$ cat src/rtl/note_player_mc_if.sv
// note_player_mc_if: shared ROM port between the note player and its ROM.
// The master drives a registered address; the slave returns data later.
interface note_player_mc_if #(
  parameter int ROM_ADDR_WIDTH = 8
);
  logic [ROM_ADDR_WIDTH-1:0] rom_addr;
  logic [15:0]               rom_data;

  modport master (
    output rom_addr,
    input  rom_data
  );

  modport slave (
    input  rom_addr,
    output rom_data
  );
endinterface

$ cat src/rtl/note_player_mc.sv
// note_player_mc: multi-voice note player scanning channels per frame.
// One ROM port is shared; each channel fetches phase delta and envelope.
module note_player_mc #(
  parameter int NUM_CHANNELS   = 4,
  parameter int PHASE_WIDTH    = 32,
  parameter int ENV_WIDTH      = 9,
  parameter int ROM_ADDR_WIDTH = 8,
  parameter int ROM_LATENCY    = 1,
  localparam int CW = (NUM_CHANNELS > 1) ? $clog2(NUM_CHANNELS) : 1
) (
  input  logic                              i_clk,
  input  logic                              i_rst,
  input  logic                              i_frame_stb,
  input  logic                              i_load,
  input  logic [CW-1:0]                     i_load_ch,
  input  logic [5:0]                        i_pitch,
  input  logic [4:0]                        i_duration,
  input  logic [3:0]                        i_instrument,
  output logic                              o_busy,
  output logic                              o_update,
  output logic                              o_overrun,
  output logic [NUM_CHANNELS-1:0]           o_done,
  output logic [NUM_CHANNELS-1:0]           o_active,
  output logic [NUM_CHANNELS*PHASE_WIDTH-1:0] o_phase_delta,
  output logic [NUM_CHANNELS*ENV_WIDTH-1:0] o_envelope,
  note_player_mc_if.master                  rom
);

  typedef enum logic [2:0] {
    IDLE,
    CH_SELECT,
    RD_PLO,
    RD_PHI,
    RD_LEN,
    RD_ENV,
    CH_NEXT
  } state_t;

  state_t state_q;
  state_t state_d;

  logic [CW-1:0]             ch_q;
  logic [1:0]                wait_q;
  logic [ROM_ADDR_WIDTH-1:0] addr_q;
  logic [ROM_ADDR_WIDTH-1:0] addr_d;

  logic [NUM_CHANNELS-1:0] pend_q;
  logic [5:0]              pend_pitch [NUM_CHANNELS];
  logic [4:0]              pend_dur   [NUM_CHANNELS];
  logic [3:0]              pend_ins   [NUM_CHANNELS];

  logic [5:0]             pitch_q [NUM_CHANNELS];
  logic [3:0]             ins_q   [NUM_CHANNELS];
  logic [3:0]             len_q   [NUM_CHANNELS];
  logic [3:0]             step_q  [NUM_CHANNELS];
  logic [4:0]             rem_q   [NUM_CHANNELS];
  logic [PHASE_WIDTH-1:0] phase_q [NUM_CHANNELS];
  logic [ENV_WIDTH-1:0]   env_q   [NUM_CHANNELS];
  logic [NUM_CHANNELS-1:0] act_q;

  logic [NUM_CHANNELS-1:0] done_q;
  logic                    upd_q;
  logic                    ovr_q;

  logic       cur_pend;
  logic       cur_act;
  logic [4:0] cur_rem;
  logic [3:0] step_inc;
  logic       is_rd;
  logic       rd_done;
  logic       is_last;
  logic       ld_ok;

  logic [ROM_ADDR_WIDTH-1:0] a_plo;
  logic [ROM_ADDR_WIDTH-1:0] a_phi;
  logic [ROM_ADDR_WIDTH-1:0] a_len;
  logic [ROM_ADDR_WIDTH-1:0] a_env0;
  logic [ROM_ADDR_WIDTH-1:0] a_envs;

  function automatic logic [3:0] nib(
    input logic [15:0] w,
    input logic [1:0]  s
  );
    logic [3:0] r;
    unique case (s)
      2'd0: r = w[15:12];
      2'd1: r = w[11:8];
      2'd2: r = w[7:4];
      default: r = w[3:0];
    endcase
    return r;
  endfunction

  assign cur_pend = pend_q[ch_q];
  assign cur_act  = act_q[ch_q];
  assign cur_rem  = rem_q[ch_q];
  assign is_last  = (ch_q == CW'(NUM_CHANNELS - 1));
  assign is_rd    = (state_q == RD_PLO) || (state_q == RD_PHI) ||
                    (state_q == RD_LEN) || (state_q == RD_ENV);
  assign rd_done  = is_rd && (wait_q == 2'(ROM_LATENCY));
  assign ld_ok    = ({1'b0, i_load_ch} < (CW+1)'(NUM_CHANNELS));

  assign step_inc = (step_q[ch_q] < len_q[ch_q]) ?
                    step_q[ch_q] + 4'd1 : len_q[ch_q];

  assign a_plo  = ROM_ADDR_WIDTH'({pend_pitch[ch_q], 1'b0});
  assign a_phi  = ROM_ADDR_WIDTH'({pitch_q[ch_q], 1'b1});
  assign a_len  = ROM_ADDR_WIDTH'(8'h80 + {6'd0, ins_q[ch_q][3:2]});
  assign a_env0 = ROM_ADDR_WIDTH'(8'h84 + {2'd0, ins_q[ch_q], 2'd0});
  assign a_envs = ROM_ADDR_WIDTH'(8'h84 + {2'd0, ins_q[ch_q], 2'd0} +
                                  {6'd0, step_inc[3:2]});

  // State register.
  always_ff @(posedge i_clk) begin
    if (i_rst) begin
      state_q <= IDLE;
    end else begin
      state_q <= state_d;
    end
  end

  // Next state and the address for the read being entered.
  always_comb begin
    state_d = state_q;
    addr_d  = '0;
    unique case (state_q)
      IDLE: begin
        if (i_frame_stb) state_d = CH_SELECT;
      end
      CH_SELECT: begin
        if (cur_pend) begin
          state_d = RD_PLO;
          addr_d  = a_plo;
        end else if (cur_act && (cur_rem != 5'd0)) begin
          state_d = RD_ENV;
          addr_d  = a_envs;
        end else begin
          state_d = CH_NEXT;
        end
      end
      RD_PLO: begin
        if (rd_done) begin
          state_d = RD_PHI;
          addr_d  = a_phi;
        end else begin
          addr_d  = addr_q;
        end
      end
      RD_PHI: begin
        if (rd_done) begin
          state_d = RD_LEN;
          addr_d  = a_len;
        end else begin
          addr_d  = addr_q;
        end
      end
      RD_LEN: begin
        if (rd_done) begin
          state_d = RD_ENV;
          addr_d  = a_env0;
        end else begin
          addr_d  = addr_q;
        end
      end
      RD_ENV: begin
        if (rd_done) begin
          state_d = CH_NEXT;
        end else begin
          addr_d  = addr_q;
        end
      end
      CH_NEXT: begin
        state_d = is_last ? IDLE : CH_SELECT;
      end
      default: state_d = IDLE;
    endcase
  end

  // Channel datapath: pending slots, live voice state and pulses.
  always_ff @(posedge i_clk) begin
    if (i_rst) begin
      ch_q   <= '0;
      wait_q <= '0;
      addr_q <= '0;
      pend_q <= '0;
      act_q  <= '0;
      done_q <= '0;
      upd_q  <= 1'b0;
      ovr_q  <= 1'b0;
      for (int c = 0; c < NUM_CHANNELS; c++) begin
        pend_pitch[c] <= '0;
        pend_dur[c]   <= '0;
        pend_ins[c]   <= '0;
        pitch_q[c]    <= '0;
        ins_q[c]      <= '0;
        len_q[c]      <= '0;
        step_q[c]     <= '0;
        rem_q[c]      <= '0;
        phase_q[c]    <= '0;
        env_q[c]      <= '0;
      end
    end else begin
      done_q <= '0;
      upd_q  <= 1'b0;
      ovr_q  <= (state_q != IDLE) && i_frame_stb;
      addr_q <= addr_d;
      wait_q <= (is_rd && !rd_done) ? wait_q + 2'd1 : 2'd0;
      unique case (state_q)
        IDLE: begin
          if (i_frame_stb) ch_q <= '0;
        end
        CH_SELECT: begin
          if (cur_pend) begin
            pitch_q[ch_q] <= pend_pitch[ch_q];
            ins_q[ch_q]   <= pend_ins[ch_q];
            rem_q[ch_q]   <= pend_dur[ch_q];
            step_q[ch_q]  <= 4'd0;
            pend_q[ch_q]  <= 1'b0;
          end else if (cur_act && (cur_rem == 5'd0)) begin
            act_q[ch_q]   <= 1'b0;
            phase_q[ch_q] <= '0;
            env_q[ch_q]   <= '0;
            done_q[ch_q]  <= 1'b1;
          end else if (cur_act) begin
            rem_q[ch_q]   <= cur_rem - 5'd1;
            step_q[ch_q]  <= step_inc;
          end
        end
        RD_PLO: begin
          if (rd_done) phase_q[ch_q][15:0] <= rom.rom_data;
        end
        RD_PHI: begin
          if (rd_done) phase_q[ch_q][31:16] <= rom.rom_data;
        end
        RD_LEN: begin
          if (rd_done) len_q[ch_q] <= nib(rom.rom_data, ins_q[ch_q][1:0]);
        end
        RD_ENV: begin
          if (rd_done) begin
            env_q[ch_q] <= ENV_WIDTH'(nib(rom.rom_data, step_q[ch_q][1:0]))
                           << (ENV_WIDTH - 4);
            act_q[ch_q] <= 1'b1;
          end
        end
        CH_NEXT: begin
          if (is_last) upd_q <= 1'b1;
          else         ch_q  <= ch_q + CW'(1);
        end
        default: ;
      endcase
      if (i_load && ld_ok) begin
        pend_q[i_load_ch]     <= 1'b1;
        pend_pitch[i_load_ch] <= i_pitch;
        pend_dur[i_load_ch]   <= i_duration;
        pend_ins[i_load_ch]   <= i_instrument;
      end
    end
  end

  for (genvar c = 0; c < NUM_CHANNELS; c++) begin : g_out
    assign o_phase_delta[c*PHASE_WIDTH +: PHASE_WIDTH] = phase_q[c];
    assign o_envelope[c*ENV_WIDTH +: ENV_WIDTH]        = env_q[c];
  end

  assign o_busy       = (state_q != IDLE);
  assign o_update     = upd_q;
  assign o_overrun    = ovr_q;
  assign o_done       = done_q;
  assign o_active     = act_q;
  assign rom.rom_addr = addr_q;

endmodule
$ cat src/flat_wrapper.sv
// flat-port wrapper written by rule: the top's interface ports become plain ports
module note_player_mc_flat 
#(
  parameter int NUM_CHANNELS   = 4,
  parameter int PHASE_WIDTH    = 32,
  parameter int ENV_WIDTH      = 9,
  parameter int ROM_ADDR_WIDTH = 8,
  parameter int ROM_LATENCY    = 1,
  localparam int CW = (NUM_CHANNELS > 1) ? $clog2(NUM_CHANNELS) : 1
)
  (i_clk, i_rst, i_frame_stb, i_load, i_load_ch, i_pitch, i_duration, i_instrument, o_busy, o_update, o_overrun, o_done, o_active, o_phase_delta, o_envelope, rom_rom_addr, rom_rom_data);
  note_player_mc_if #(.ROM_ADDR_WIDTH(ROM_ADDR_WIDTH)) rom_i ();
  input  logic i_clk;
  input  logic i_rst;
  input  logic i_frame_stb;
  input  logic i_load;
  input  logic [CW-1:0] i_load_ch;
  input  logic [5:0] i_pitch;
  input  logic [4:0] i_duration;
  input  logic [3:0] i_instrument;
  output logic o_busy;
  output logic o_update;
  output logic o_overrun;
  output logic [NUM_CHANNELS-1:0] o_done;
  output logic [NUM_CHANNELS-1:0] o_active;
  output logic [NUM_CHANNELS*PHASE_WIDTH-1:0] o_phase_delta;
  output logic [NUM_CHANNELS*ENV_WIDTH-1:0] o_envelope;
  output wire logic [$bits(rom_i.rom_addr)-1:0] rom_rom_addr;
  input wire logic [$bits(rom_i.rom_data)-1:0] rom_rom_data;
  assign rom_rom_addr = rom_i.rom_addr;
  assign rom_i.rom_data = rom_rom_data;
  note_player_mc #(.NUM_CHANNELS(NUM_CHANNELS), .PHASE_WIDTH(PHASE_WIDTH), .ENV_WIDTH(ENV_WIDTH), .ROM_ADDR_WIDTH(ROM_ADDR_WIDTH), .ROM_LATENCY(ROM_LATENCY)) u_core (.i_clk(i_clk), .i_rst(i_rst), .i_frame_stb(i_frame_stb), .i_load(i_load), .i_load_ch(i_load_ch), .i_pitch(i_pitch), .i_duration(i_duration), .i_instrument(i_instrument), .o_busy(o_busy), .o_update(o_update), .o_overrun(o_overrun), .o_done(o_done), .o_active(o_active), .o_phase_delta(o_phase_delta), .o_envelope(o_envelope), .rom(rom_i));
endmodule
$ cat config.mk
export PLATFORM = asap7
export DESIGN_NAME = note_player_mc_flat
export DESIGN_NICKNAME = d
export VERILOG_FILES = /design/src/rtl/note_player_mc_if.sv /design/src/rtl/note_player_mc.sv /design/src/flat_wrapper.sv
export SDC_FILE = /design/constraint.sdc
export NUM_CORES = 1
export LEC_CHECK = 0
export BUFFER_PORTS_ARGS = -buffer_cell BUFx2_ASAP7_75t_R
export CORE_MARGIN = 2.5
export CORE_UTILIZATION = 39
export CORNER = TC
export DETAILED_ROUTE_END_ITERATION = 16
export GPL_TIMING_DRIVEN = 0
export HOLD_SLACK_MARGIN = 6.0
export PLACE_DENSITY_LB_ADDON = 0.08
export SYNTH_ARGS = -nofsm -noshare
export SYNTH_HDL_FRONTEND = slang
export SYNTH_SLANG_ARGS = --single-unit
$ cat constraint.sdc
# times in ps, capacitances in fF
create_clock -name i_clk -period 710 [get_ports i_clk]
set_input_delay 106.5 -clock i_clk [delete_from_list [all_inputs] [get_ports i_clk]]
set_output_delay 106.5 -clock i_clk [all_outputs]
set_load 1 [all_outputs]
==> results of run 1 <==
==> power groups by stage <==
stage | clock network, mW | logic [mW] | registers [mW]
floorplan | 0 | 0.203 | 0.607
global placement | 0 | 0.257 | 0.611
detailed placement | 0 | 0.257 | 0.611
CTS | 0.420 | 0.258 | 0.593
global route | 0.436 | 0.270 | 0.592
finish | 0.417 | 0.260 | 0.592
==> area by class of cell <==
| class | count | area, sq um | share of cell area |
|---|---|---|---|
| plain buffers | 177 | 13.8 | 0.0541 |
| clock buffers | 30 | 7.57 | 0.0297 |
| clock inverters | 2 | 0.175 | 0.000688 |
| inverters | 290 | 12.7 | 0.0501 |
| multi-input cells | 1014 | 105 | 0.412 |
| flip-flops and latches | 327 | 95.4 | 0.375 |
| well taps | 176 | 5.13 | 0.0202 |
| tie cells | 20 | 0.875 | 0.00344 |
| repair buffers | 190 | 13.9 | 0.0544 |
==> metal layers <==
| layer | up-vias | wire length [um] | global-route usage |
|---|---|---|---|
| M1 | 6740 | - | - |
| M2 | 10100 | 2820 | 0.220 |
| M3 | 1148 | 3440 | 0.197 |
| M4 | 206 | 589 | 0.0209 |
| M5 | 2 | 244 | 0.0208 |
| M6 | 0 | 0 | 0 |
| M7 | - | 0 | 0 |
==> final timing paths <==
| check | startpoint | to | slack, ps | cells past startpoint |
|---|---|---|---|---|
| min reg2reg | u_core.len_q[2][1] | u_core.len_q[2][1] | 52 | 1 |
| max | flip-flop | u_core.ins_q[1][2] | 251 | 11 |
| max reg2reg | flip-flop | u_core.ins_q[1][2] | 251 | 11 |
| min | i_frame_stb | u_core.o_overrun | 39 | 2 |
==> logic make-up (layout without fill, tap and decap cells) <==
logic type | after synthesis | count (layout) | synth area share
AND/OR/NAND/NOR | 426 | 426 | 0.168
other | 1 | 20 | 0.000193
buffers and inverters | 467 | 689 | 0.117
XOR/XNOR | 3 | 3 | 0.00212
AO/OA/AOI/OAI | 583 | 583 | 0.291
adder cells (fa/ha/maj) | 2 | 2 | 0.00116
flip-flops | 327 | 327 | 0.420
==> sequential cells by signal, summed over array words and instances, names as in the netlist, 4 cells and up, named ones only <==
name,flops
u_core.o_done,4
u_core.pend_pitch,24
u_core.pend_dur,20
u_core.pend_q,4
u_core.rem_q,20
u_core.step_q,16
u_core.pitch_q,24
u_core.len_q,16
u_core.o_active,4
u_core.pend_ins,16
u_core.rom.rom_addr,8
u_core.env_q,16
u_core.phase_q,128
u_core.ins_q,16
==> through the flow <==
step                 util  hold slack [ps]  cell area [sq um]
global route        0.446             36.6                254
global placement    0.432             51.5                247
detailed placement  0.432             51.9                247
floorplan               -             50.6                228
CTS                 0.446             36.0                254
finish              0.446             38.7                254
==> Yosys cell counts, drive strengths merged <==
cell / number
AO211: 10
OR2: 18
DFFHQN: 327
OR5: 1
AO32: 126
OAI21: 13
OR4: 46
AND3: 100
NOR2: 65
OA211: 139
OA22: 7
XNOR2: 2
INV: 290
AND4: 5
OR3: 53
NAND2: 89
AOI211: 4
BUF: 177
AND2: 48
AO221: 14
OA221: 1
AOI21: 20
XOR2: 1
OA21: 42
OAI22: 40
AO21: 162
MAJ: 2
AO22: 4
TIELO: 1
NOR3: 1
AOI22: 1
==> worst max-delay path, cell delays in order, from the launching register on <==
cell and delay, ps:
DFFHQNx1 61, BUFx3 35, BUFx2 44, BUFx3 40, BUFx2 42, BUFx2 49, BUFx2 48, NOR2x1 16
AO21x1 23, AO21x1 30, NAND2x1 28, OAI22x1 17
==> impl_metrics.env, run 1 <==
export IMPL_maxSlewViolCount=0
export IMPL_final_antenna_net_count=0
export IMPL_vdd_drop_max_mv=1.68
export IMPL_drc=0
export IMPL_yosysSeqAreaShare=0.420
export IMPL_num_vias=18200
export IMPL_clk_pin_slew_ps=17
export IMPL_final_nets=2077
export IMPL_grt_pass1_wl_um=10000
export IMPL_place_congestion=0.577
export IMPL_clk_latency_ps=94
export IMPL_syn_area_sq_um=227
export IMPL_n_fill_cell=3006
export IMPL_area_growth_pct=12.1
export IMPL_drt_iter0_markers=458
export IMPL_ys_ff_latch=327
export IMPL_cp_max_fo=10
export IMPL_power_density_nw_per_um2=4990
export IMPL_rsz0062_at_grt="no"
export IMPL_finalCritPeriodShare=0.647
export IMPL_fin_cells=2226
export IMPL_ioPinCount=220
export IMPL_cts_hold_buf=0
export IMPL_drive_gt1_frac=0.328
export IMPL_finalSetupTns_ps=0
export IMPL_dp_cells=2194
export IMPL_cts_buffer_depth=3
export IMPL_cp_data_required_time_ps=789
export IMPL_start_util=0.397
export IMPL_crit_type="reg -> reg"
export IMPL_grt_total_usage=0.0950
export IMPL_avgSynthCellArea_sq_um=0.125
export IMPL_final_cell_mix="BUFx2, DFFHQNx1, INVx1, AO21x1, OA211x2"
export IMPL_wl_per_cell_um=3.18
export IMPL_cts_num_sinks=327
export IMPL_setup_viol=0
export IMPL_final_common_cell="BUFx2"
export IMPL_core_area_sq_um=571
export IMPL_p_int_mw=0.907
export IMPL_dp_slack_ps=259
export IMPL_netlist_instances=1809
export IMPL_fin_worst_skew_ps=11.0
export IMPL_h_tree_depth=1
export IMPL_diodes=0
export IMPL_cts_setup_buffers=0
export IMPL_hold_path_class="in -> reg"
export IMPL_cts_resized=0
export IMPL_die_y_um=29.1
export IMPL_swShare=0.285
export IMPL_die_x_um=29.1
export IMPL_grt_pass1_vias=15500
export IMPL_report_power_total_mw=1.27
export IMPL_slew_limit_headroom=0.708
export IMPL_dr_pass1_iters=6
export IMPL_ys_warn_count=1
export IMPL_combPwrFrac=0.205
export IMPL_row_count=88
export IMPL_maxCapViolCount=0
export IMPL_worst_pin_slew_ps=93.4
export IMPL_synth_cell_types=38
export IMPL_synth_area_leaders="DFFHQNx1, OA211x2, AO32x1"
export IMPL_synth_top_area_frac=0.420
export IMPL_seq_power_share=0.467
export IMPL_p_sw_mw=0.361
export IMPL_start_kind="flip-flop"
export IMPL_cts_root_buf="BUFx8"
export IMPL_worstSetupEndpointType="flip-flop"
export IMPL_io_buffers=190
export IMPL_fmax_ghz=2.18
export IMPL_p_leak_nw=256
export IMPL_setup_slack_ps=251
export IMPL_grt_overflow_total=0
export IMPL_arrival_ps=538
export IMPL_tritoncts="done"
export IMPL_clockPowerShare=0.329
export IMPL_hold_viol=0
export IMPL_status="completed"
export IMPL_synth_area_leader_cell="DFFHQNx1"
export IMPL_cts_made_buffers=20
export IMPL_die_area_sq_um=848
export IMPL_grt_max_degree=23
export IMPL_period_minus_slack_ps=459
export IMPL_dp_final_hpwl_um=5390
export IMPL_wirelength_um=7090
export IMPL_vias_per_cell=8.19
(Power assumes the default switching activity.)
==> run 2, diff against run 1 <==
ABC_AREA = 1   (was unset)
clock period = 370 ps   (was 710 ps; I/O delays follow)
==> run 2 against run 1 <==
- the run now ends with setup timing unresolved
- critical path depth up 4
- synthesized cell count shrank 0.72%
- flip-flop and latch count is the same
- die area rose by 0.34%
- cell area up 8.5%
- fmax up 18%
- combinational power grew 83%
- critical endpoint is now u_core.step_q[2][3]
- largest power group unchanged
==> impl_metrics.env, run 2 <==
export IMPL_place_congestion=0.566
export IMPL_synth_top_area_frac=0.419
export IMPL_vias_per_cell=7.23
export IMPL_clk_pin_slew_ps=18
export IMPL_setup_slack_ps=-17.6
export IMPL_wl_per_cell_um=2.76
export IMPL_core_area_sq_um=572
export IMPL_dp_final_hpwl_um=4910
export IMPL_die_y_um=29.2
export IMPL_area_growth_pct=21.2
export IMPL_cp_endpoint="u_core.step_q[2][3]"
export IMPL_cp_data_required_time_ps=450
export IMPL_hold_path_class="in -> reg"
export IMPL_final_antenna_net_count=0
export IMPL_slew_limit_headroom=0.646
export IMPL_clk_latency_ps=92
export IMPL_netlist_instances=1796
export IMPL_cts_buffer_depth=3
export IMPL_vdd_drop_max_mv=3.73
export IMPL_grt_pass1_vias=15400
export IMPL_power_density_nw_per_um2=8800
export IMPL_start_util=0.398
export IMPL_period_minus_slack_ps=388
export IMPL_p_sw_mw=0.699
export IMPL_reg2regPathDepth=15
export IMPL_tritoncts="done"
export IMPL_r2r_setup_slack_ps=-18
export IMPL_io_buffers=199
export IMPL_grt_total_usage=0.0882
export IMPL_reg_top3="u_core.phase_q: 128 flops, u_core.pend_pitch: 24 flops, u_core.pitch_q: 24 flops"
export IMPL_ys_ff_latch=327
export IMPL_ioPinCount=220
export IMPL_cp_max_fo=7
export IMPL_rsz0062_at_grt="yes"
export IMPL_final_cell_mix="INVx1, DFFHQNx1, BUFx2, OAI21x1, AO21x1"
export IMPL_synth_common_cells="INVx1, DFFHQNx1, OAI21x1, AO21x1, NAND2x1"
export IMPL_fin_worst_skew_ps=9.43
export IMPL_die_area_sq_um=851
export IMPL_synth_area_leaders="DFFHQNx1, OAI21x1, INVx1"
export IMPL_yosysMostFrequentCell="INVx1"
export IMPL_rr_endpoint="u_core.step_q[2][3]"
export IMPL_yosysSeqAreaShare=0.419
export IMPL_largest_register_ffs=128
export IMPL_fmax_ghz=2.58
export IMPL_p_leak_nw=292
export IMPL_final_common_cell="INVx1"
export IMPL_swShare=0.288
export IMPL_num_vias=17100
export IMPL_h_tree_depth=1
export IMPL_combPwrFrac=0.196
export IMPL_p_int_mw=1.73
export IMPL_finalSetupTns_ps=-1208
export IMPL_crit_type="reg -> reg"
export IMPL_n_fill_cell=3114
export IMPL_maxSlewViolCount=0
export IMPL_dr_pass1_iters=4
export IMPL_setup_viol=155
export IMPL_cts_made_buffers=20
export IMPL_cts_num_sinks=327
export IMPL_min_from="i_duration[4]"
export IMPL_finalCritPeriodShare=1.05
export IMPL_avgSynthCellArea_sq_um=0.127
export IMPL_diodes=0
export IMPL_final_nets=2210
export IMPL_place_area_sq_um=248
export IMPL_row_count=88
export IMPL_maxCapViolCount=0
export IMPL_grt_max_degree=24
export IMPL_die_x_um=29.2
export IMPL_synthArstFlopShare=0
export IMPL_largest_register="u_core.phase_q"
export IMPL_clockPowerShare=0.342
export IMPL_ys_warn_count=1
export IMPL_drive_gt1_frac=0.306
export IMPL_yosys_most_used_dff="DFFHQNx1"
export IMPL_status="finished with violations"
export IMPL_worstSetupEndpointType="flip-flop"
export IMPL_violations="setup timing"
export IMPL_arrival_ps=468
export IMPL_drt_iter0_markers=294
export IMPL_hold_viol=0
export IMPL_grt_overflow_total=0
export IMPL_worst_pin_slew_ps=113
export IMPL_grt_pass1_wl_um=9450
export IMPL_stdcell_area_sq_um=276
export IMPL_synth_area_leader_cell="DFFHQNx1"
export IMPL_syn_area_sq_um=228
export IMPL_start_kind="flip-flop"
export IMPL_drc=0
export IMPL_synth_cell_types=36
export IMPL_wirelength_um=6520
export IMPL_cts_root_buf="BUFx8"
export IMPL_seq_power_share=0.462
-- run 2: cell types whose count changed in the layout (fill, tap and decap cells not counted), sizes merged, moves of 38 or more --
| cell | previous run | this run |
|---|---|---|
| NAND2 | 89 | 127 |
| INV | 292 | 361 |
| BUF | 397 | 490 |
| AND3 | 100 | 40 |
| OA211 | 139 | 21 |
| OR4 | 46 | 0 |
| NOR2 | 65 | 110 |
| OAI21 | 13 | 170 |
| AO32 | 126 | 81 |
-- run 2: worst max-delay path, cell delays in order (launching register included) --
cell	delay, ps
DFFHQNx1	55
BUFx12	33
INVx11	12
BUFx12f	19
NOR2x2	12
NOR2x2	15
BUFx6f	18
NOR2x2	11
NOR2x2	13
NAND2x2	13
OAI21x1	23
NOR2x2	26
NAND2x2	40
AOI21x1	35
NAND2x1	25
OAI21x1	13
-- run 2: power by group through the flow --
| stage | sequential (mW) | combinational (mW) | clock [mW] |
|---|---|---|---|
| floorplan | 1.16 | 0.321 | 0 |
| global placement | 1.16 | 0.417 | 0 |
| detailed placement | 1.16 | 0.418 | 0 |
| CTS | 1.13 | 0.456 | 0.838 |
| global route | 1.12 | 0.499 | 0.869 |
| finish | 1.12 | 0.476 | 0.830 |
-- run 2: final cells by class --
class / count / area [sq um] / share of cell area
repair buffers: 338 / 29.6 / 0.107
inverters: 356 / 16.3 / 0.0590
multi-input cells: 987 / 108 / 0.391
clock inverters: 6 / 0.816 / 0.00296
well taps: 176 / 5.13 / 0.0186
clock buffers: 29 / 7.55 / 0.0274
plain buffers: 123 / 12.6 / 0.0455
tie cells: 20 / 0.875 / 0.00317
flip-flops and latches: 327 / 95.4 / 0.345
-- run 2: logic make-up after synthesis --
logic type / synth area share
flip-flops: 0.419
buffers and inverters: 0.117
XOR/XNOR: 0.00704
other: 0.000192
AO/OA/AOI/OAI: 0.285
AND/OR/NAND/NOR: 0.172
-- run 2: how the worst min path moves through the flow --
stage	slack, ps	cells past startpoint	end
2_1_floorplan	50	1	u_core.env_q[0][0]
3_3_place_gp	51	1	u_core.phase_q[2][4]
6_report	11	3	u_core.pend_dur[0][4]
5_1_grt	6	3	u_core.pend_dur[0][4]
4_1_cts	6	3	u_core.phase_q[1][6]
3_5_place_dp	51	1	u_core.phase_q[2][5]
-- run 2: stage by stage --
stage | utilization | setup slack (ps) | total power [mW] | cells | hold WS, ps
floorplan | - | -1.41 | 1.48 | 1815 | 49.9
global placement | 0.434 | -74.6 | 1.58 | 2190 | 51.0
detailed placement | 0.434 | -74.9 | 1.58 | 2190 | 51.3
CTS | 0.472 | -24.9 | 2.42 | 2328 | 6.01
global route | 0.483 | -32.4 | 2.49 | 2362 | 6.39
finish | 0.483 | -17.6 | 2.43 | 2362 | 11.1
-- run 2: routing by layer --
layer / wire, um / vias up / part of all wire / track usage
M3: 3220 / 821 / 0.49 / 0.185
M5: 167 / 2 / 0.026 / 0.0143
M2: 2590 / 9460 / 0.40 / 0.201
M4: 544 / 150 / 0.083 / 0.0245
M1: - / 6637 / - / -
M7: 0 / - / 0 / 0
M6: 2 / 0 / 0.00031 / 0
-- run 2: timing repair --
item | in CTS | in global routing
hold endpoints to repair | 64 | 0
pin swaps | 57 | 31
setup buffers | 65 | 32
gates cloned | 7 | 4
hold buffers | 32 | 0
gates resized for setup | 122 | 58
endpoints found under the setup margin | 222 | 224
==> run 3, diff against run 2 <==
RECOVER_POWER = 50   (was unset)
==> run 3 against run 2 <==
- the flow still finishes with violations (setup timing)
- first-iteration DRC count up 1.7%
- worst setup slack worse by 2.3 ps
- register-to-register slack worse by 2 ps
- clock skew up 0.41 ps
- highest routed layer unchanged
- critical endpoint is now u_core.rem_q[0][1]
- largest cell class unchanged
- routed wire length about the same
- combinational power about the same
- via count up 0.12%
==> impl_metrics.env, run 3 (synthesis gave the netlist of run 2 again) <==
export IMPL_power_density_nw_per_um2=8800
export IMPL_clk_latency_ps=92
export IMPL_slew_limit_headroom=0.643
export IMPL_grt_total_usage=0.0882
export IMPL_dp_final_hpwl_um=4910
export IMPL_num_vias=17100
export IMPL_fmax_ghz=2.56
export IMPL_final_antenna_net_count=0
export IMPL_grt_overflow_total=0
export IMPL_die_y_um=29.2
export IMPL_h_tree_depth=1
export IMPL_setup_slack_ps=-19.9
export IMPL_cp_data_required_time_ps=446
export IMPL_cts_buffer_depth=3
export IMPL_tritoncts="done"
export IMPL_start_util=0.398
export IMPL_io_buffers=199
export IMPL_ioPinCount=220
export IMPL_holdWs_ps=10.4
export IMPL_final_nets=2210
export IMPL_reg_top3="u_core.phase_q: 128 flops, u_core.pend_pitch: 24 flops, u_core.pitch_q: 24 flops"
export IMPL_cts_num_sinks=327
export IMPL_drive_gt1_frac=0.305
export IMPL_final_common_cell="INVx1"
export IMPL_grt_pass1_wl_um=9450
export IMPL_wl_per_cell_um=2.76
export IMPL_worst_pin_slew_ps=114
export IMPL_cts_root_buf="BUFx8"
export IMPL_status="finished with violations"
export IMPL_arrival_ps=466
export IMPL_worstSetupEndpointType="flip-flop"
export IMPL_drt_iter0_markers=299
export IMPL_maxCapViolCount=0
export IMPL_row_count=88
export IMPL_area_growth_pct=21.2
export IMPL_vias_per_cell=7.24
export IMPL_die_x_um=29.2
export IMPL_fin_worst_skew_ps=9.84
export IMPL_finalCritPeriodShare=1.05
export IMPL_dp_slack_ps=-74.9
export IMPL_vdd_drop_max_mv=3.74
export IMPL_die_area_sq_um=851
export IMPL_finalSetupTns_ps=-1305
export IMPL_cp_max_fo=6
export IMPL_hold_viol=0
export IMPL_setup_viol=156
export IMPL_crit_type="reg -> reg"
export IMPL_start_kind="flip-flop"
export IMPL_largest_register_ffs=128
export IMPL_cts_made_buffers=20
export IMPL_dr_pass1_iters=5
export IMPL_period_minus_slack_ps=390
export IMPL_clk_pin_slew_ps=16
export IMPL_maxSlewViolCount=0
export IMPL_grt_max_degree=24
export IMPL_hold_path_class="in -> reg"
export IMPL_rsz0062_at_grt="yes"
export IMPL_grt_pass1_vias=15400
export IMPL_core_area_sq_um=572
export IMPL_final_cell_mix="INVx1, DFFHQNx1, BUFx2, OAI21x1, AO21x1"
export IMPL_place_congestion=0.566
export IMPL_largest_register="u_core.phase_q"
export IMPL_drc=0
export IMPL_p_leak_nw=291
export IMPL_wirelength_um=6510
export IMPL_violations="setup timing"
export IMPL_diodes=0
==> run 3: final timing paths <==
kind | startpoint | to | slack (ps) | cells past startpoint
worst max register to register | u_core.ch_q[1] | u_core.rem_q[0][1] | -20 | 12
worst min-delay path | i_instrument[0] | u_core.pend_ins[0][0] | 10 | 3
worst min register to register | u_core.phase_q[2][7] | u_core.phase_q[2][7] | 51 | 1
worst max-delay path | u_core.ch_q[1] | u_core.rem_q[0][1] | -20 | 12
==> run 3: what timing repair did <==
| action | 4_1_cts | 5_1_grt |
|---|---|---|
| setup endpoints to repair | 222 | 224 |
| endpoints found under the hold margin | 64 | 0 |
| setup buffers | 65 | 32 |
| hold buffers | 32 | 0 |
| cloned | 7 | 4 |
| pin swaps | 57 | 31 |
| resized for setup | 122 | 58 |
==> run 3: through the flow <==
stage                      util  std cells  instance area [sq um]  total power, mW
after CTS                 0.472       2328                    270             2.42
after global placement    0.434       2190                    248             1.58
after detailed placement  0.434       2190                    248             1.58
after floorplan               -       1815                    229             1.48
after global routing      0.482       2362                    276             2.49
final                     0.482       2362                    276             2.43
==> run 3: final cells by class <==
cell class,instances,area [sq um]
tie,20,0.875
sequential,327,95.4
tap,176,5.13
timing repair buffer,338,29.6
multi-input combinational,987,108
inverter,356,16.3
buffer,123,12.6
clock buffer,29,7.55
clock inverter,6,0.816
fill,3115,296
==> run 3: critical path, cell delays in order (launching register included) <==
cell and delay, ps:
DFFHQNx1 64, BUFx6f 29, NOR2x1 44, AOI22x1 20
NAND2x1 34, AND2x2 28, OAI21x1 17, NOR2x2 25
BUFx6f 26, AOI21x1 13, AOI21x1 38, NAND2x1 18
NAND2x1 13
==> run 3: routing by layer <==
layer / up-vias / wire length (um) / global-route usage / part of all wire
M1: 6637 / - / - / -
M2: 9450 / 2590 / 0.201 / 0.40
M3: 854 / 3210 / 0.185 / 0.49
M4: 147 / 543 / 0.0245 / 0.083
M5: 2 / 165 / 0.0143 / 0.025
M6: 0 / 2 / 0 / 0.00031
M7: - / 0 / 0 / 0
==> run 3: power by group <==
| part | internal, mW | total (mW) | switching (mW) |
|---|---|---|---|
| Combinational | 0.190 | 0.476 | 0.286 |
| Clock | 0.437 | 0.830 | 0.394 |
| Sequential | 1.10 | 1.12 | 0.0204 |
